`src/rtl/gf2_solver_pkg.sv`:
```
// Shared definitions for the GF(2) machine solver blocks.
//   sched_state_e : scheduler FSM state encoding (also exported as a debug port)
//   VARS_COUNT    : number of unknowns (matrix columns minus the RHS column)
//   VARS_COUNT_W  : width needed to hold a popcount of VARS_COUNT bits
package gf2_solver_pkg;

  localparam int ROWS         = 10;
  localparam int COLS         = 14;
  localparam int VARS_COUNT   = COLS - 1;
  localparam int VARS_COUNT_W = $clog2(VARS_COUNT + 1);

  typedef enum logic [2:0] {
    IDLE       = 3'd0,
    START_RREF = 3'd1,
    WAIT_RREF  = 3'd2,
    START_ENUM = 3'd3,
    COLLECT    = 3'd4,
    REPORT     = 3'd5,
    FINISH     = 3'd6
  } sched_state_e;

endpackage

```
`src/rtl/axi_stream_if.sv`:
```
// Minimal AXI-stream style interface.
// Handshake: a beat transfers on a rising clk edge where tvalid && tready are
// both high; the master holds tdata/tlast stable while tvalid is high and
// tready is low; tready may be asserted independently of tvalid.
interface axi_stream_if #(
  parameter int DATA_WIDTH = 16
) ();
  logic                  tvalid;
  logic                  tready;
  logic [DATA_WIDTH-1:0] tdata;
  logic                  tlast;

  modport master (output tvalid, output tdata, output tlast, input tready);
  modport slave  (input tvalid, input tdata, input tlast, output tready);
endinterface

```
`src/rtl/gf2_consistency_check.sv`:
```
// Flags an inconsistent reduced system: any row whose coefficient bits are
// all zero while its RHS bit (bit 0) is one, i.e. the equation 0 = 1.
//   matrix       : ROWS rows of COLS bits, row r at [r*COLS +: COLS]
//   inconsistent : high when at least one such row exists
module gf2_consistency_check #(
  parameter int ROWS = 10,
  parameter int COLS = 14
) (
  input  logic [ROWS*COLS-1:0] matrix,
  output logic                 inconsistent
);
  always_comb begin
    inconsistent = 1'b0;
    for (int r = 0; r < ROWS; r++) begin
      if ((matrix[r*COLS+1 +: COLS-1] == '0) && matrix[r*COLS]) begin
        inconsistent = 1'b1;
      end
    end
  end
endmodule

```
`src/rtl/popcount.sv`:
```
// Combinational population count.
//   data  : N-bit input vector
//   count : number of set bits in data
module popcount #(
  parameter int N = 13,
  parameter int W = 4
) (
  input  logic [N-1:0] data,
  output logic [W-1:0] count
);
  always_comb begin
    count = '0;
    for (int i = 0; i < N; i++) begin
      count = count + W'(data[i]);
    end
  end
endmodule

```
`src/rtl/gf2_machine_scheduler.sv`:
```
// Sequences one GF(2) machine at a time through gf2_rref and
// enumerate_solutions, tracks the minimum-weight solution of each machine and
// accumulates the sum of feasible minima across a batch.
//
// Handshakes (all valid/ready): a transfer happens on a rising clk edge where
// valid && ready are both high. Offered data is held stable while valid is
// high and ready is low. Here: in_valid/in_ready (machine in),
// sol.tvalid/sol.tready (solution beats), result_valid/result_ready (result).
//
// Ports:
//   clk, rst_n                 clock, synchronous active-low reset
//   in_valid/in_ready          machine offer; in_matrix, in_last with it
//   rref_start, rref_matrix    start pulse and latched matrix for gf2_rref
//   rref_done, rref_result     RREF result from gf2_rref
//   enum_start, enum_rref      start pulse and latched RREF for the enumerator
//   sol                        solution stream (slave)
//   result_valid/result_ready  per-machine result; result_min, result_infeasible
//   total_valid, total         batch total, pulsed after the in_last machine
//   state_dbg                  current FSM state
module gf2_machine_scheduler
  import gf2_solver_pkg::*;
#(
  parameter int ROWS       = 10,
  parameter int COLS       = 14,
  parameter int DATA_WIDTH = 16,
  parameter int TOTAL_W    = 32,
  localparam int N_VARS    = COLS - 1,
  localparam int N_VARS_W  = $clog2(N_VARS + 1)
) (
  input  logic                 clk,
  input  logic                 rst_n,
  input  logic                 in_valid,
  output logic                 in_ready,
  input  logic [ROWS*COLS-1:0] in_matrix,
  input  logic                 in_last,
  output logic                 rref_start,
  output logic [ROWS*COLS-1:0] rref_matrix,
  input  logic                 rref_done,
  input  logic [ROWS*COLS-1:0] rref_result,
  output logic                 enum_start,
  output logic [ROWS*COLS-1:0] enum_rref,
  axi_stream_if.slave          sol,
  output logic                 result_valid,
  input  logic                 result_ready,
  output logic [N_VARS_W-1:0]  result_min,
  output logic                 result_infeasible,
  output logic                 total_valid,
  output logic [TOTAL_W-1:0]   total,
  output sched_state_e         state_dbg
);

  sched_state_e          state, state_n;
  logic                  in_ready_q;  // registered so it reads 0 in the cycle after reset
  logic                  last_q;
  logic                  infeas_q;
  logic                  clear_total_q;  // set by FINISH, clears total on next accept
  logic [N_VARS_W-1:0]   min_q;
  logic [N_VARS_W-1:0]   beat_w;
  logic                  inconsistent;
  logic                  accept;
  logic                  beat;

  popcount #(.N(N_VARS), .W(N_VARS_W)) u_popcount (
    .data  (sol.tdata[N_VARS-1:0]),
    .count (beat_w)
  );

  gf2_consistency_check #(.ROWS(ROWS), .COLS(COLS)) u_check (
    .matrix       (rref_result),
    .inconsistent (inconsistent)
  );

  assign accept = (state == IDLE) && in_valid && in_ready_q;
  assign beat   = (state == COLLECT) && sol.tvalid;

  always_comb begin
    state_n = state;
    case (state)
      IDLE:       if (accept) state_n = START_RREF;
      START_RREF: state_n = WAIT_RREF;
      WAIT_RREF:  if (rref_done) state_n = inconsistent ? REPORT : START_ENUM;
      START_ENUM: state_n = COLLECT;
      COLLECT:    if (beat && sol.tlast) state_n = REPORT;
      REPORT:     if (result_ready) state_n = last_q ? FINISH : IDLE;
      FINISH:     state_n = IDLE;
      default:    state_n = IDLE;
    endcase
  end

  always_ff @(posedge clk) begin
    if (!rst_n) begin
      state         <= IDLE;
      in_ready_q    <= 1'b0;
      last_q        <= 1'b0;
      infeas_q      <= 1'b0;
      clear_total_q <= 1'b0;
      min_q         <= '0;
      total         <= '0;
      rref_matrix   <= '0;
      enum_rref     <= '0;
    end else begin
      state      <= state_n;
      in_ready_q <= (state_n == IDLE);
      case (state)
        IDLE: begin
          if (accept) begin
            rref_matrix <= in_matrix;
            last_q      <= in_last;
            if (clear_total_q) begin
              total         <= '0;
              clear_total_q <= 1'b0;
            end
          end
        end
        WAIT_RREF: begin
          if (rref_done) begin
            enum_rref <= rref_result;
            infeas_q  <= inconsistent;
            min_q     <= '1;  // infeasible machines report all-ones
          end
        end
        START_ENUM: min_q <= '1;
        COLLECT: begin
          // Strict less-than keeps the first beat found at the minimum weight.
          if (beat && (beat_w < min_q)) min_q <= beat_w;
        end
        REPORT: begin
          if (result_ready && !infeas_q) total <= total + TOTAL_W'(min_q);
        end
        FINISH: clear_total_q <= 1'b1;
        default: ;
      endcase
    end
  end

  assign in_ready          = in_ready_q;
  assign rref_start        = (state == START_RREF);
  assign enum_start        = (state == START_ENUM);
  assign sol.tready        = (state == COLLECT);
  assign result_valid      = (state == REPORT);
  assign result_min        = (state == REPORT) ? min_q : '0;
  assign result_infeasible = (state == REPORT) && infeas_q;
  assign total_valid       = (state == FINISH);
  assign state_dbg         = state;

endmodule
```
`src/flat_wrapper.sv`:
```
// flat-port wrapper written by rule: the top's interface ports become plain ports
module gf2_machine_scheduler_flat import gf2_solver_pkg::*;
#(
  parameter int ROWS       = 10,
  parameter int COLS       = 14,
  parameter int DATA_WIDTH = 16,
  parameter int TOTAL_W    = 32,
  localparam int N_VARS    = COLS - 1,
  localparam int N_VARS_W  = $clog2(N_VARS + 1)
)
  (clk, rst_n, in_valid, in_ready, in_matrix, in_last, rref_start, rref_matrix, rref_done, rref_result, enum_start, enum_rref, result_valid, result_ready, result_min, result_infeasible, total_valid, total, state_dbg, sol_tvalid, sol_tdata, sol_tlast, sol_tready);
  axi_stream_if #(.DATA_WIDTH(DATA_WIDTH)) sol_i ();
  input  logic clk;
  input  logic rst_n;
  input  logic in_valid;
  output logic in_ready;
  input  logic [ROWS*COLS-1:0] in_matrix;
  input  logic in_last;
  output logic rref_start;
  output logic [ROWS*COLS-1:0] rref_matrix;
  input  logic rref_done;
  input  logic [ROWS*COLS-1:0] rref_result;
  output logic enum_start;
  output logic [ROWS*COLS-1:0] enum_rref;
  output logic result_valid;
  input  logic result_ready;
  output logic [N_VARS_W-1:0] result_min;
  output logic result_infeasible;
  output logic total_valid;
  output logic [TOTAL_W-1:0] total;
  output sched_state_e state_dbg;
  input wire logic [$bits(sol_i.tvalid)-1:0] sol_tvalid;
  input wire logic [$bits(sol_i.tdata)-1:0] sol_tdata;
  input wire logic [$bits(sol_i.tlast)-1:0] sol_tlast;
  output wire logic [$bits(sol_i.tready)-1:0] sol_tready;
  assign sol_i.tvalid = sol_tvalid;
  assign sol_i.tdata = sol_tdata;
  assign sol_i.tlast = sol_tlast;
  assign sol_tready = sol_i.tready;
  gf2_machine_scheduler #(.ROWS(ROWS), .COLS(COLS), .DATA_WIDTH(DATA_WIDTH), .TOTAL_W(TOTAL_W)) u_core (.clk(clk), .rst_n(rst_n), .in_valid(in_valid), .in_ready(in_ready), .in_matrix(in_matrix), .in_last(in_last), .rref_start(rref_start), .rref_matrix(rref_matrix), .rref_done(rref_done), .rref_result(rref_result), .enum_start(enum_start), .enum_rref(enum_rref), .sol(sol_i), .result_valid(result_valid), .result_ready(result_ready), .result_min(result_min), .result_infeasible(result_infeasible), .total_valid(total_valid), .total(total), .state_dbg(state_dbg));
endmodule
```
`config.mk`:
```
export PLATFORM = ihp-sg13g2
export DESIGN_NAME = gf2_machine_scheduler_flat
export DESIGN_NICKNAME = d
export VERILOG_FILES = /design/src/rtl/gf2_solver_pkg.sv /design/src/rtl/axi_stream_if.sv /design/src/rtl/gf2_consistency_check.sv /design/src/rtl/popcount.sv /design/src/rtl/gf2_machine_scheduler.sv /design/src/flat_wrapper.sv
export SDC_FILE = /design/constraint.sdc
export NUM_CORES = 1
export LEC_CHECK = 0
export CELL_PAD_IN_SITES_DETAIL_PLACEMENT = 0
export CELL_PAD_IN_SITES_GLOBAL_PLACEMENT = 1
export CORE_MARGIN = 22
export CORE_UTILIZATION = 49
export DETAILED_ROUTE_END_ITERATION = 12
export DONT_BUFFER_PORTS = 1
export PLACE_DENSITY = 0.82
export RECOVER_POWER = 100
export SLEW_MARGIN = 20
export SYNTH_ARGS = -nofsm -noshare
export SYNTH_HDL_FRONTEND = slang
export SYNTH_HIERARCHICAL = 1
export SYNTH_SLANG_ARGS = --single-unit
```
`constraint.sdc`:
```
create_clock -name clk -period 3.5 [get_ports clk]
set_clock_uncertainty 0.2 [all_clocks]
set_input_delay 0.875 -clock clk [delete_from_list [all_inputs] [get_ports clk]]
set_output_delay 0.875 -clock clk [all_outputs]
set_load 0.01 [all_outputs]
```
`ihp-sg13g2_excerpts/config.mk`:
```
# Some lines of ihp-sg13g2/config.mk
# The design's config.mk overrides what is set with ?=.
export DONT_USE_CELLS += \
sg13g2_lgcp_1 \
sg13g2_sighold \
sg13g2_slgcp_1 \
sg13g2_dfrbp_2
export IO_PLACER_V ?= Metal2
export IO_PLACER_H ?= Metal3
export CORE_MARGIN ?= 17.5
export PLACE_DENSITY ?= 0.65
export MIN_ROUTING_LAYER    ?= Metal2
export MAX_ROUTING_LAYER    ?= Metal5
```
`ihp-sg13g2_excerpts/tech.lef`:
```
# Some lines of ihp-sg13g2/lef/sg13g2_tech.lef
LAYER Metal2
  TYPE ROUTING ;
  DIRECTION VERTICAL ;
  PITCH 0.48 ;
  WIDTH 0.20 ;
END Metal2
LAYER Metal3
  TYPE ROUTING ;
  DIRECTION HORIZONTAL ;
  PITCH 0.42 ;
  WIDTH 0.20 ;
END Metal3
LAYER Metal4
  TYPE ROUTING ;
  DIRECTION VERTICAL ;
  PITCH 0.48 ;
  WIDTH 0.20 ;
END Metal4
LAYER Metal5
  TYPE ROUTING ;
  DIRECTION HORIZONTAL ;
  PITCH 0.42 ;
  WIDTH 0.20 ;
END Metal5
# Some lines of ihp-sg13g2/lef/sg13g2_stdcell.lef
SITE CoreSite
  CLASS CORE ;
  SIZE 0.48 BY 3.78 ;
END CoreSite
```
`ihp-sg13g2_excerpts/setRC.tcl`:
```
# Some lines of ihp-sg13g2/setRC.tcl
# Resistance in kohm and capacitance in pF, per um of wire. Final timing uses extracted values instead.
set_layer_rc -layer Metal2 -resistance 2.53519E-03 -capacitance 1.69121E-04
set_layer_rc -layer Metal3 -resistance 1.54329E-03 -capacitance 1.82832E-04
set_layer_rc -layer Metal4 -resistance 6.31424E-04 -capacitance 1.66454E-04
set_layer_rc -layer Metal5 -resistance 6.84051E-04 -capacitance 8.57431E-05
set_wire_rc -signal -resistance 2.07259E-03 -capacitance 1.73072E-04
set_wire_rc -clock -resistance 2.48603E-03 -capacitance 1.44812E-04
```
`ihp-sg13g2_excerpts/cells.lib`:
```
/* Parts of the Liberty data used for synthesis and timing (excerpt, values as in the source).
   Cells: for some kinds of gate, the type with the most total area after synthesis of the first
   run. Some cells of the worst setup path after layout of the first run are included. Some of that
   path's arcs have their delay table, in full. Where several tables fit an arc's edges, the slowest
   sets its delay; tables that set no delay on this path are left out. Further tables are examples,
   with their first few index points only. Other cells, attributes and tables are omitted. */
/* ihp-sg13g2/lib/sg13g2_stdcell_typ_1p20V_25C.lib */
library (sg13g2_stdcell_typ_1p20V_25C) {
  delay_model : table_lookup;
  capacitive_load_unit (1,pf);
  leakage_power_unit : "1pW";
  time_unit : "1ns";
  voltage_unit : "1V";
  nom_temperature : 25;
  nom_voltage : 1.2;
  operating_conditions (sg13g2_stdcell_typ_1p20V_25C) {
    process : 1;
    temperature : 25;
    voltage : 1.2;
  }
  power_lut_template (POWER_7x7ds1) {
    variable_1 : input_transition_time;
    variable_2 : total_output_net_capacitance;
  }
  lu_table_template (TIMING_DELAY_7x7ds1) {
    variable_1 : input_net_transition;
    variable_2 : total_output_net_capacitance;
  }
  power_lut_template (passive_POWER_7x1ds1) {
    variable_1 : input_transition_time;
  }
  cell (sg13g2_a21oi_1) {
    area : 9.072;
    cell_leakage_power : 114.477;
    pin (Y) {
      direction : "output";
      function : "!((A1*A2)+B1)";
    }
    pin (A1) {
      direction : "input";
      capacitance : 0.00301392;
    }
    pin (A2) {
      direction : "input";
      capacitance : 0.00304949;
    }
    pin (B1) {
      direction : "input";
      capacitance : 0.00287829;
    }
  }
  cell (sg13g2_and2_1) {
    area : 9.072;
    cell_leakage_power : 137.61;
    pin (X) {
      direction : "output";
      function : "(A*B)";
    }
    pin (A) {
      direction : "input";
      capacitance : 0.00254256;
    }
    pin (B) {
      direction : "input";
      capacitance : 0.00253612;
    }
  }
  cell (sg13g2_dfrbpq_1) {
    area : 48.9888;
    cell_leakage_power : 510.516;
    pin (Q) {
      direction : "output";
      function : "IQ";
    }
    pin (CLK) {
      direction : "input";
      capacitance : 0.00276968;
      internal_power () {
        rise_power (passive_POWER_7x1ds1) {
          index_1 ("0.0186, 0.0966");
          values ( \
            "0.0110468, 0.0106605" \
          );
        }
      }
    }
    pin (D) {
      direction : "input";
      capacitance : 0.00141962;
    }
    pin (RESET_B) {
      direction : "input";
      capacitance : 0.00508666;
    }
    ff (IQ,IQN) {
      clear : "RESET_B'";
      clocked_on : "CLK";
      next_state : "D";
    }
  }
  cell (sg13g2_mux2_1) {
    area : 18.144;
    cell_leakage_power : 246.339;
    pin (X) {
      direction : "output";
      function : "(!S*A0)+(S*A1)";
      internal_power () {
        related_pin : "S";
        rise_power (POWER_7x7ds1) {
          index_1 ("0.0186, 0.0966");
          index_2 ("0.001, 0.0234");
          values ( \
            "0.00907677, 0.00945737", \
            "0.00898543, 0.00934673" \
          );
        }
      }
    }
    pin (A0) {
      direction : "input";
      capacitance : 0.00278055;
    }
    pin (A1) {
      direction : "input";
      capacitance : 0.00288461;
    }
    pin (S) {
      direction : "input";
      capacitance : 0.00505031;
    }
  }
  cell (sg13g2_nand2_1) {
    area : 7.2576;
    cell_leakage_power : 81.2456;
    pin (Y) {
      direction : "output";
      function : "!(A*B)";
    }
    pin (A) {
      direction : "input";
      capacitance : 0.00288593;
    }
    pin (B) {
      direction : "input";
      capacitance : 0.00297812;
    }
  }
  cell (sg13g2_nor3_1) {
    area : 9.072;
    pin (Y) {
      direction : "output";
      function : "!(A+B+C)";
      timing () {
        related_pin : "B";
        timing_sense : negative_unate;
        timing_type : combinational;
        cell_fall (TIMING_DELAY_7x7ds1) {
          index_1 ("0.0186, 0.0966, 0.174, 0.3294, 0.6408, 1.263, 2.5074");
          index_2 ("0.001, 0.0234, 0.039, 0.0648, 0.108, 0.18, 0.3");
          values ( \
            "0.0273602, 0.0768107, 0.110157, 0.165141, 0.257053, 0.410222, 0.665257", \
            "0.0555303, 0.123415, 0.159222, 0.215354, 0.307246, 0.460181, 0.715334", \
            "0.071386, 0.158705, 0.200644, 0.26168, 0.356224, 0.509528, 0.764505", \
            "0.0924749, 0.211859, 0.265388, 0.339547, 0.445844, 0.605727, 0.861685", \
            "0.12004, 0.28928, 0.362413, 0.460102, 0.592818, 0.779161, 1.054", \
            "0.152371, 0.3957, 0.500718, 0.635132, 0.816247, 1.05449, 1.38434", \
            "0.185397, 0.52852, 0.68235, 0.879703, 1.13179, 1.46298, 1.8961" \
          );
        }
      }
    }
    pin (A) {
      direction : "input";
      capacitance : 0.00301098;
    }
    pin (B) {
      direction : "input";
      capacitance : 0.00302226;
    }
    pin (C) {
      direction : "input";
      capacitance : 0.00289876;
    }
  }
  cell (sg13g2_xnor2_1) {
    area : 14.5152;
    pin (Y) {
      direction : "output";
      function : "!(A^B)";
      timing () {
        related_pin : "A";
        timing_sense : positive_unate;
        timing_type : combinational;
        when : "B";
        cell_rise (TIMING_DELAY_7x7ds1) {
          index_1 ("0.0186, 0.0966, 0.174, 0.3294, 0.6408, 1.263, 2.5074");
          index_2 ("0.001, 0.0234, 0.039, 0.0648, 0.108, 0.18, 0.3");
          values ( \
            "0.0729248, 0.140903, 0.184162, 0.255574, 0.375121, 0.574498, 0.906366", \
            "0.10391, 0.172873, 0.216345, 0.287862, 0.407449, 0.606753, 0.939012", \
            "0.125105, 0.195179, 0.238819, 0.31038, 0.43007, 0.62939, 0.961544", \
            "0.155739, 0.228027, 0.271689, 0.343391, 0.463161, 0.66248, 0.994477", \
            "0.198068, 0.277419, 0.320882, 0.392566, 0.512153, 0.711541, 1.04369", \
            "0.25358, 0.345386, 0.390384, 0.462101, 0.581458, 0.78095, 1.11214", \
            "0.325783, 0.438232, 0.486742, 0.560578, 0.68154, 0.882217, 1.21422" \
          );
        }
      }
    }
    pin (A) {
      direction : "input";
      capacitance : 0.00562179;
    }
    pin (B) {
      direction : "input";
      capacitance : 0.00508831;
    }
  }
}
```
== The excerpt's cells in the synthesized netlist of the first run ==
Cells by type
  dfrbpq_1: count 323, area of all instances 15823.4 um^2
  mux2_1: count 147, area of all instances 2667.2 um^2
  nand2_1: count 320, area of all instances 2322.4 um^2
  a21oi_1: count 160, area of all instances 1451.5 um^2
  and2_1: count 157, area of all instances 1424.3 um^2
  xnor2_1: count 16, area of all instances 232.2 um^2
  nor3_1: count 14, area of all instances 127.0 um^2
  types not in the excerpt (31): count 387, area of all instances 4091.2 um^2
  total: count 1524, area of all instances 28139.3 um^2

== Slew, load and delay along the final worst setup path of the first run ==
Loads are pin plus wire capacitance. Wire resistance can move a delay away from a plain table lookup.
Start of the path
  kind: input-to-reg
  arrival at the input port: 0.8750 ns
Arc by arc
  xnor2_1: arc A->Y, transitions rise->rise, input wire delay 0.0001 ns, input transition 0.0002 ns, fanout 1, load capacitance 0.0057 pF, cell delay 0.0800 ns
  xnor2_1: arc B->Y, transitions rise->rise, input wire delay 0.0000 ns, input transition 0.0735 ns, fanout 7, load capacitance 0.0489 pF, cell delay 0.3513 ns
  nor2_1: arc A->Y, transitions rise->fall, input wire delay 0.0026 ns, input transition 0.4200 ns, fanout 4, load capacitance 0.0188 pF, cell delay 0.2056 ns
  mux2_1: arc S->X, transitions fall->rise, input wire delay 0.0002 ns, input transition 0.1524 ns, fanout 1, load capacitance 0.0041 pF, cell delay 0.1734 ns
  nand4_1: arc C->Y, transitions rise->fall, input wire delay 0.0000 ns, input transition 0.0368 ns, fanout 1, load capacitance 0.0085 pF, cell delay 0.1449 ns
  xor2_1: arc B->X, transitions fall->fall, input wire delay 0.0001 ns, input transition 0.1262 ns, fanout 2, load capacitance 0.0134 pF, cell delay 0.1552 ns
  xor2_1: arc A->X, transitions fall->fall, input wire delay 0.0001 ns, input transition 0.1083 ns, fanout 3, load capacitance 0.0105 pF, cell delay 0.1460 ns
  nor2b_1: arc B_N->Y, transitions fall->fall, input wire delay 0.0001 ns, input transition 0.0881 ns, fanout 1, load capacitance 0.0036 pF, cell delay 0.0951 ns
  o21ai_1: arc A1->Y, transitions fall->rise, input wire delay 0.0000 ns, input transition 0.0474 ns, fanout 1, load capacitance 0.0044 pF, cell delay 0.1013 ns
  a221oi_1: arc B1->Y, transitions rise->fall, input wire delay 0.0000 ns, input transition 0.0821 ns, fanout 1, load capacitance 0.0036 pF, cell delay 0.0834 ns
  nor3_1: arc B->Y, transitions fall->rise, input wire delay 0.0000 ns, input transition 0.0963 ns, fanout 6, load capacitance 0.0214 pF, cell delay 0.2804 ns
  nor2b_1: arc B_N->Y, transitions rise->rise, input wire delay 0.0002 ns, input transition 0.2944 ns, fanout 1, load capacitance 0.0046 pF, cell delay 0.1722 ns
  nor3_1: arc B->Y, transitions rise->fall, input wire delay 0.0001 ns, input transition 0.0641 ns, fanout 1, load capacitance 0.0018 pF, cell delay 0.0458 ns
End of the path
  arrival time: 2.9131 ns
  data required time: 3.4924 ns
  slack: 0.5793 ns

==> impl_metrics.csv, run 1 <==
group,metric,value,unit
run_status,status,"completed",
sta,worst_pin_slew,0.578,ns
routing,drc_errors,0,
critical_path,worstSetupStartpoint,"sol_tdata[4]",
sta,slew_viol_final,0,
place,gp_congestion,0.660,
place,dp.cells,1849,
sta,rsz0062_at_grt,"no",
clock_network,cts_buffers,50,
die,die-area,0.0805,sq mm
die,well_tap_count,0,
run,cap_violations,0,
synthesis,ys_seq_area_share,56.2,%
routing,drt.antenna.violating_nets,0,
hold_path,min_path_type,"flop to flop",
die,initial_core_util,49.3,%
synthesis,synth_cells,1524,
global_route,grt_pass1_vias,11700,
cells_and_area,area_growth,15.9,%
routing,detailroute.via_count,11400,
global_route,grt_max_degree,150,
place,dp_slack,0.367,ns
clock_network,numClockSinks,323,
cells_and_area,antenna_cells,0,
critical_path,rr_startpoint,"u_core/state_dbg[2]$_SDFF_PN0_",
global_route,grt_use_total,11.0,%
pwr,power_density,282,mW/mm^2
sta,fin_crit_sh,83.4,%
synthesis,synth_warnings,6,
die,core,0.0570,sq mm
die,io_pins,630,
sta,setup_viol_count_final,0,
sta,clock.fmax,342,MHz
synthesis,ys_types,38,
pwr,ir_drop,9.97,mV
cells_and_area,nets,2205,
sta,slew_headroom,77.0,%
clock_network,cts-hold-fix-buffers,0,
die,die_w,284,um
global_route,antenna_found_initial,0,
hold_path,min-delay-start,"u_core/last_q$_SDFFE_PN0P_",
clock_network,root_buffer,"buf_8",
clock_network,clock_latency,0.32,ns
global_route,overflow,0,
critical_path,required,3.49,ns
sta,hold_viol,0,
sta,fanout_violations,0,
clock_network,h-tree-depth,3,
routing,first_pass_iters,5,
clock_network,clkTransAtPathRegs,0.03,ns
pwr,leakagePower,1690,nW
clock_network,postCtsSetupRepairBufs,0,
synthesis,syn_avg_cell_area,18.5,sq um
sta,fin_setup_tns,0,ns
die,die_y,284,um
place,hpwlAfterDp,58.6,mm
cells_and_area,drive_gt1_share,4.98,%
routing,wl,70.3,mm
cells_and_area,final_cell_mix,"323 x dfrbpq_1, 323 x tiehi, 322 x nand2_1",
critical_path,crit_type,"input port to flop",
synthesis,yosysTopAreaCell,"dfrbpq_1",
die,rows,63,
global_route,grt_pass1_wl,98.5,mm
synthesis,synth_top_cell_area_share,56.2,%
clock_network,clockBufferDepth,3,
synthesis,yosys-top-cells-area,"dfrbpq_1 56%, mux2_1 9.5%, nand2_1 8.3%",
synthesis,ys_seq_elements,323,
sta,min_period,2.92,ns
cells_and_area,layout.cells.non_filler,1907,
routing,wire_per_inst,36.9,um
critical_path,crit_fanout,7,
clock_network,post_cts_resized,0,
critical_path,critPathArrivalTime,2.91,ns
critical_path,worst_setup_path_end_kind,"flop",
place,io_buffer_count,0,
critical_path,cp-start-kind,"input port",
sta,fin_ws,0.579,ns
clock_network,cts_tree,"done",
routing,drt_iter0_markers,601,
synthesis,synth_area,0.0281,sq mm
routing,vias_per_cell,5.97,
final cells by class:
cell class | instances | area, sq um
Inverter | 24 | 138
Fill cell | 3017 | 24400
Tie cell | 323 | 2340
Timing Repair Buffer | 108 | 786
Sequential cell | 323 | 15800
Clock buffer | 58 | 2430
Multi-Input combinational cell | 1071 | 11100
flip-flops by register name (all words and copies together), names as in the netlist:
| register | count |
|---|---|
| u_core/enum_rref | 140 |
| u_core/in_ready | 1 |
| u_core/clear_total_q | 1 |
| u_core/min_q | 4 |
| u_core/state_dbg | 3 |
| u_core/infeas_q | 1 |
| u_core/last_q | 1 |
| u_core/rref_matrix | 140 |
| u_core/total | 32 |
power breakdown:
part	internal, mW	switching, mW
Sequential	5.22	0.136
Combinational	0.209	0.295
Clock	2.21	1.11
Total	7.64	1.55
critical path: stages:
cell	delay (ns)
xnor2_1	0.08
xnor2_1	0.35
nor2_1	0.21
mux2_1	0.17
nand4_1	0.14
xor2_1	0.16
xor2_1	0.15
nor2b_1	0.10
o21ai_1	0.10
a221oi_1	0.08
nor3_1	0.28
nor2b_1	0.17
nor3_1	0.05
metrics by stage:
step | hold WS (ns) | power (mW) | cell area, sq um | utilization [%]
global route | 0.146 | 9.42 | 32600 | 57.2
CTS | 0.129 | 9.22 | 32700 | 57.3
finish | 0.126 | 9.19 | 32600 | 57.2
global placement | 0.117 | 5.89 | 30300 | 53.0
detailed placement | 0.123 | 5.90 | 30300 | 53.0
floorplan | 0.0892 | 5.76 | 30500 | -
cells in the mapped netlist:
| master | n |
|---|---|
| inv_1 | 20 |
| and3_1 | 4 |
| nor2b_1 | 11 |
| or4_1 | 4 |
| nand2_1 | 320 |
| nand2b_1 | 19 |
| xor2_1 | 10 |
| nor4_2 | 25 |
| and4_1 | 4 |
| a21oi_2 | 2 |
| nor2_2 | 5 |
| buf_8 | 10 |
| a22oi_1 | 7 |
| mux2_1 | 147 |
| buf_1 | 64 |
| and2_1 | 157 |
| nand3_1 | 12 |
| tiehi | 1 |
| nor3_2 | 4 |
| buf_2 | 26 |
| nor2_1 | 40 |
| a21o_1 | 16 |
| o21ai_1 | 35 |
| nor4_1 | 20 |
| or3_1 | 3 |
| xnor2_1 | 16 |
| nor3_1 | 14 |
| nand3b_1 | 4 |
| nand2b_2 | 1 |
| nand4_1 | 21 |
| buf_4 | 5 |
| a21oi_1 | 160 |
| a221oi_1 | 3 |
| inv_2 | 4 |
| and2_2 | 1 |
| nand2_2 | 3 |
| dfrbpq_1 | 323 |
| or2_1 | 3 |
per-layer routing:
| layer | routed length (um) | share of wire [%] | global-route usage, % | up-vias |
|---|---|---|---|---|
| Metal1 | - | - | - | 5819 |
| Metal5 | 0 | 0 | 0 | - |
| Metal3 | 32600 | 46 | 18.4 | 169 |
| Metal2 | 36500 | 52 | 26.5 | 5399 |
| Metal4 | 1180 | 1.7 | 0.0374 | 0 |
worst paths after layout:
path / endpoint / slack [ns] / cells after the start
min: u_core/last_q$_SDFFE_PN0P_ / 0.13 / 2
min reg2reg: u_core/last_q$_SDFFE_PN0P_ / 0.13 / 2
max: u_core/min_q[0]$_SDFFE_PN0P_ / 0.58 / 13
max reg2reg: u_core/rref_matrix[119]$_SDFFE_PN0P_ / 1.37 / 8
cells by family (layout without fill, tap and decap cells):
group	count (synthesis)	in the layout	synth area share, %
AND/OR/NAND/NOR	675	675	21.3
flip-flops	323	323	56.2
AO/OA/AOI/OAI	223	223	7.54
multiplexers	147	147	9.48
buffers and inverters	129	190	4.08
XOR/XNOR	26	26	1.34
other	1	323	0.0258
Power figures use the tool's default switching activity.
==> run 2: changes to the inputs <==
--- a/config.mk
+++ b/config.mk
@@ -8,10 +8,10 @@
 export CELL_PAD_IN_SITES_DETAIL_PLACEMENT = 0
 export CELL_PAD_IN_SITES_GLOBAL_PLACEMENT = 1
 export CORE_MARGIN = 22
-export CORE_UTILIZATION = 49
+export CORE_UTILIZATION = 44
 export DETAILED_ROUTE_END_ITERATION = 12
 export DONT_BUFFER_PORTS = 1
-export PLACE_DENSITY = 0.82
+export PLACE_DENSITY = 0.78
 export RECOVER_POWER = 100
 export SLEW_MARGIN = 20
 export SYNTH_ARGS = -nofsm -noshare
==> constraint.sdc (replaced) <==
create_clock -name clk -period 2.4 [get_ports clk]
set_clock_uncertainty 0.2 [all_clocks]
set_input_delay 0.6 -clock clk [delete_from_list [all_inputs] [get_ports clk]]
set_output_delay 0.6 -clock clk [all_outputs]
set_load 0.01 [all_outputs]
==> run 2 against run 1 <==
Compared with the run above: sequential power rose by 46%; clock power rose by 46%; setup slack got worse by 0.48 ns; cell count rose by 2.3%; combinational power rose by 59%; cell area rose by 1.3%; global-route usage fell by 0.54 points; critical path depth rose by 2; flip-flop and latch count did not move; die area rose by 9.6%; non-clock buffer count rose by 43; largest power group unchanged.
==> impl_metrics.csv, run 2 (same netlist as run 1, synthesis figures left out) <==
group,metric,value,unit
place,dpl_cell_area,0.0307,sq mm
sta,worst_pin_slew,0.556,ns
clock_network,cts_tree,"done",
sta,hold_viol,0,
routing,dr_wl_metal3,34.1,mm
die,rows,66,
routing,drt_iter0_markers,547,
place,dp_slack,-0.230,ns
routing,wl_metal4,1.26,mm
critical_path,crit_fanout,6,
die,well_tap_count,0,
critical_path,critPathArrivalTime,2.30,ns
die,io_pins,630,
cells_and_area,final_cell_mix,"323 x dfrbpq_1, 323 x tiehi, 320 x nand2_1",
die,core,0.0630,sq mm
global_route,grt_use_total,10.5,%
global_route,grt_pass1_vias,11900,
cells_and_area,drive_gt1_share,5.59,%
place,gp_congestion,0.645,
clock_network,numClockSinks,323,
critical_path,crit_chain,"xnor2_1, xnor2_1, buf_2, nand2_2, mux2_1, nand4_1, xor2_1, buf_1, a21oi_2, xnor2_1, nand2b_1, a221oi_1, nor3_2, nor2b_1, nor3_2",
clock_network,clkTransAtPathRegs,0.03,ns
routing,wl,73.0,mm
sta,clock.fmax,434,MHz
routing,wire_per_inst,37.4,um
routing,detailroute.via_count,11600,
sta,min_period,2.30,ns
run_status,status,"completed",
pwr,ir_drop,12.1,mV
global_route,grt_max_degree,150,
die,die_y,297,um
global_route,overflow,0,
clock_network,root_buffer,"buf_8",
routing,first_pass_iters,5,
critical_path,cp-start-kind,"input port",
cells_and_area,stdcell_area,0.0330,sq mm
die,die_w,297,um
sta,holdWs,0.133,ns
pwr,power_density,408,mW/mm^2
critical_path,worst_setup_path_end_kind,"flop",
sta,setup_viol_count_final,0,
sta,rsz0062_at_grt,"yes",
pwr,leakagePower,2040,nW
sta,slew_viol_final,0,
cells_and_area,antenna_cells,0,
die,die-area,0.0881,sq mm
clock_network,clock_latency,0.33,ns
clock_network,h-tree-depth,3,
hold_path,min_path_type,"flop to flop",
cells_and_area,fillCellCount,3476,
critical_path,max_stage_delay,0.19,ns
global_route,grt_pass1_wl,103,mm
run,cap_violations,0,
critical_path,cpMostUsedCell,"xnor2_1",
routing,wl_metal2,37.6,mm
place,hpwlAfterDp,60.6,mm
routing,drc_errors,0,
sta,fanout_violations,0,
sta,fin_crit_sh,96.0,%
cells_and_area,reg_top3,"u_core/enum_rref x140, u_core/rref_matrix x140, u_core/total x32",
cells_and_area,nets,2248,
global_route,antenna_found_initial,0,
sta,slew_headroom,77.8,%
die,initial_core_util,44.7,%
cells_and_area,area_growth,17.4,%
critical_path,crit_type,"input port to flop",
routing,drt.antenna.violating_nets,0,
routing,vias_per_cell,5.93,
critical_path,cpMaxStageDelayCell,"nor3_2",
sta,fin_ws,0.0951,ns
critical_path,required,2.40,ns
clock_network,cts_buffers,50,
clock_network,clockBufferDepth,3,
place,io_buffer_count,0,
run 2: changes by cell type in the layout (fill, tap and decap cells not counted), sizes merged:
cell	previous run	this run
buf	166	209
run 2: per-layer routing:
layer	up-vias	part of all wire [%]	GRT usage, %
Metal5	-	0	0
Metal4	0	1.7	0
Metal3	190	47	17.5
Metal2	5455	52	25.2
Metal1	5918	-	-
run 2: final timing paths:
kind         depth (start not counted)                                  end                           startpoint  slack, ns
max                                 15         u_core/min_q[2]$_SDFFE_PN0P_                         sol_tdata[2]        0.1
min                                  2  u_core/rref_matrix[78]$_SDFFE_PN0P_  u_core/rref_matrix[78]$_SDFFE_PN0P_       0.13
max reg2reg                          8         u_core/total[8]$_SDFFE_PN0P_         u_core/min_q[1]$_SDFFE_PN0P_       0.40
min reg2reg                          2  u_core/rref_matrix[78]$_SDFFE_PN0P_  u_core/rref_matrix[78]$_SDFFE_PN0P_       0.13
run 2: metrics by stage:
stage	setup TNS (ns)	utilization, %	total power [mW]	std cells
2_1_floorplan	-0.332	-	8.40	1846
3_3_place_gp	-0.525	48.7	8.65	1889
3_5_place_dp	-0.618	48.7	8.67	1889
4_1_cts	0	52.5	13.5	1947
5_1_grt	-0.0724	52.5	13.9	1950
6_report	0	52.5	13.5	1950
run 2: timing repair:
item	CTS	global route
resized for setup	0	2
endpoints found under the setup margin	0	3
hold buffers	0	0
setup buffers	0	3
hold endpoints to repair	0	0
run 2: final cells by class:
cell class,instances,area (sq um),area share (%)
clock buffer,58,2430,7.37
multi-input combinational,1071,11100,33.7
tie,323,2340,7.09
sequential,323,15800,47.9
timing repair buffer,151,1170,3.54
inverter,24,138,0.417
run 2: worst max-delay path: cells and delay by family:
family	cells	cell delay (ns)
AOI/OAI and AO/OA	2	0.16
buffers and inverters	2	0.24
xor gates and xnor gates	4	0.50
and+or+nand+nor	6	0.65
muxes	1	0.15
run 2: power by group:
| part | total [mW] | internal [mW] | switching (mW) |
|---|---|---|---|
| clock network | 4.87 | 3.22 | 1.64 |
| registers | 7.82 | 7.61 | 0.201 |
| logic | 0.800 | 0.351 | 0.449 |
| total | 13.5 | 11.2 | 2.29 |
==> run 3: changes to the inputs <==
--- a/config.mk
+++ b/config.mk
@@ -11,9 +11,9 @@
 export CORE_UTILIZATION = 44
 export DETAILED_ROUTE_END_ITERATION = 12
 export DONT_BUFFER_PORTS = 1
+export GPL_TIMING_DRIVEN = 0
 export PLACE_DENSITY = 0.78
 export RECOVER_POWER = 100
-export SLEW_MARGIN = 20
 export SYNTH_ARGS = -nofsm -noshare
 export SYNTH_HDL_FRONTEND = slang
 export SYNTH_HIERARCHICAL = 1
==> run 3 against run 2 <==
Compared with the run above: the flow now finishes with violations (setup timing); sequential power about the same; flip-flop and latch count unchanged; hold slack worse by 0.0038 ns; count of clock-buffer cells in the layout unchanged; power up 0.33%; sequential share of layout area down 0.72 points; maximum frequency down 4.3%; setup slack worse by 0.10 ns; global-route usage up 0.63 points; die area unchanged; first-iteration DRC count up 20%.
==> impl_metrics.csv, run 3 (same netlist as run 1, synthesis figures left out) <==
group,metric,value,unit
cells_and_area,final_cell_mix,"323 x dfrbpq_1, 323 x tiehi, 320 x nand2_1",
global_route,overflow,0,
pwr,power,13.5,mW
hold_path,hold_end,"u_core/rref_matrix[90]$_SDFFE_PN0P_",
cells_and_area,layout.cells.non_filler,2008,
pwr,p_switching,2.34,mW
die,rows,66,
cells_and_area,drive_gt1_share,6.08,%
pwr,power_density,403,mW/mm^2
clock_network,numClockSinks,323,
cells_and_area,reg_top3,"u_core/enum_rref x140, u_core/rref_matrix x140, u_core/total x32",
sta,setup_viol_count_final,2,
critical_path,critPathArrivalTime,2.42,ns
place,hpwlAfterDp,65.6,mm
global_route,grt_pass1_wl,108,mm
run_status,violations,"setup timing",
critical_path,crit_fanout,6,
critical_path,r2r_end,"u_core/enum_rref[72]$_SDFFE_PN0P_",
routing,drc_errors,0,
global_route,grt_use_total,11.1,%
pwr,combPwrFrac,6.3,%
critical_path,r2r_setup_slack,0.08,ns
run,cap_violations,0,
critical_path,rr_startpoint,"u_core/state_dbg[0]$_SDFF_PN0_",
global_route,grt_pass1_vias,12100,
cells_and_area,nets,2306,
routing,detailroute.via_count,11800,
routing,first_pass_iters,4,
place,gp_congestion,0.645,
place,io_buffer_count,0,
die,die_y,297,um
hold_path,holdPathStages,2,
sta,clock.fmax,415,MHz
place,dp.cells,1936,
sta,min_period,2.41,ns
routing,drt_iter0_markers,656,
critical_path,crit_type,"input port to flop",
die,die_w,297,um
routing,wl,77.3,mm
critical_path,max_stage_delay,0.21,ns
sta,fin_ws,-0.00845,ns
critical_path,crit_chain,"xnor2_1, xnor2_1, buf_2, xnor2_1, xnor2_1, o21ai_1, nand2_1, xnor2_1, xor2_1, nor2b_1, o21ai_1, a221oi_1, nor3_2, nor2b_1, nor3_2",
routing,vias_per_cell,5.89,
sta,worst_pin_slew,0.298,ns
clock_network,h-tree-depth,3,
clock_network,clockBufferDepth,3,
clock_network,root_buffer,"buf_8",
pwr,swShare,17.3,%
critical_path,required,2.41,ns
pwr,ir_drop,7.56,mV
pwr,p_clk_share,36.0,%
die,die-area,0.0881,sq mm
sta,hold_viol,0,
clock_network,clkTransAtPathRegs,0.03,ns
hold_path,min_path_type,"flop to flop",
sta,slew_viol_final,0,
critical_path,ff2ff_path_depth,10,
clock_network,cts_buffers,50,
global_route,grt_max_degree,9,
routing,drt.antenna.violating_nets,0,
pwr,leakagePower,2010,nW
die,core,0.0630,sq mm
critical_path,cp-start-kind,"input port",
die,initial_core_util,44.7,%
sta,rsz0062_at_grt,"yes",
critical_path,cpMaxStageDelayCell,"nor3_2",
sta,fin_crit_sh,100,%
sta,slew_headroom,88.1,%
routing,wire_per_inst,38.5,um
cells_and_area,area_growth,19.2,%
critical_path,worst_setup_path_end_kind,"flop",
pwr,power_frac_seq,57.8,%
die,well_tap_count,0,
critical_path,cpMostUsedCell,"xnor2_1",
die,io_pins,630,
hold_path,min-delay-start,"u_core/rref_matrix[90]$_SDFFE_PN0P_",
sta,fanout_violations,0,
cells_and_area,antenna_cells,0,
clock_network,cts-hold-fix-buffers,0,
clock_network,cts_tree,"done",
global_route,antenna_found_initial,0,
clock_network,clock_latency,0.32,ns
pwr,intPower,11.2,mW
run_status,status,"complete, but fails checks",
-- run 3: cell types whose count changed in the layout (fill, tap and decap cells not counted), sizes merged --
cell / before / now
buf: 209 / 267
-- run 3: stage by stage --
step                worst slack (ns)  hold slack, ns  utilization (%)  TNS, ns  area, sq um
finish                      -0.00845           0.129             53.3  -0.0109        33600
global placement              -0.354           0.125             48.4    -1.06        30500
CTS                          0.00725           0.131             53.3        0        33600
global route                  -0.141           0.124             53.3   -10.81        33600
floorplan                     -0.112          0.0892                -   -0.332        30500
detailed placement            -0.459           0.127             49.4   -26.09        31100
-- run 3: worst max-delay path by stage --
stage | start | endpoint | slack, ns
CTS | sol_tdata[2] | u_core/min_q[1]$_SDFFE_PN0P_ | 0.007
global placement | sol_tdata[2] | u_core/min_q[0]$_SDFFE_PN0P_ | -0.35
detailed placement | sol_tdata[2] | u_core/min_q[1]$_SDFFE_PN0P_ | -0.46
floorplan | sol_tdata[2] | u_core/min_q[2]$_SDFFE_PN0P_ | -0.11
global route | sol_tdata[2] | u_core/min_q[2]$_SDFFE_PN0P_ | -0.14
finish | sol_tdata[1] | u_core/min_q[1]$_SDFFE_PN0P_ | -0.008
-- run 3: layer usage --
| layer | wire length (um) | GRT usage, % | share of wire (%) |
|---|---|---|---|
| Metal5 | 180 | 0.0930 | 0.23 |
| Metal4 | 1570 | 0.0728 | 2.0 |
| Metal3 | 36100 | 18.6 | 47 |
| Metal2 | 39500 | 26.5 | 51 |
-- run 3: power groups by stage --
| stage | clock network [mW] | registers, mW | logic, mW |
|---|---|---|---|
| 2_1_floorplan | 0 | 7.78 | 0.614 |
| 3_3_place_gp | 0 | 7.88 | 0.757 |
| 3_5_place_dp | 0 | 7.88 | 0.830 |
| 4_1_cts | 4.91 | 7.82 | 0.840 |
| 5_1_grt | 5.08 | 7.83 | 0.954 |
| 6_report | 4.87 | 7.81 | 0.846 |
-- run 3: critical path, delay by kind of cell --
kind / cells / cell delay (ns)
buf+inv: 1 / 0.10
xor+xnor: 6 / 0.70
compound gates: 3 / 0.40
simple gates: 5 / 0.61
-- run 3: layout make-up --
cell class	instances	area [sq um]
multi-input cells	1071	11200
repair buffers	104	764
fillers	3473	29400
flip-flops and latches	323	15800
plain buffers	105	900
clock buffers	58	2430
tie cells	323	2340
inverters	24	138
-- run 3: timing repair --
item                                    CTS  global route
setup buffers                             4            10
endpoints found under the setup margin   72            13
pin swaps                                 2             8
hold endpoints to repair                  0             0
resized for setup                         3             3
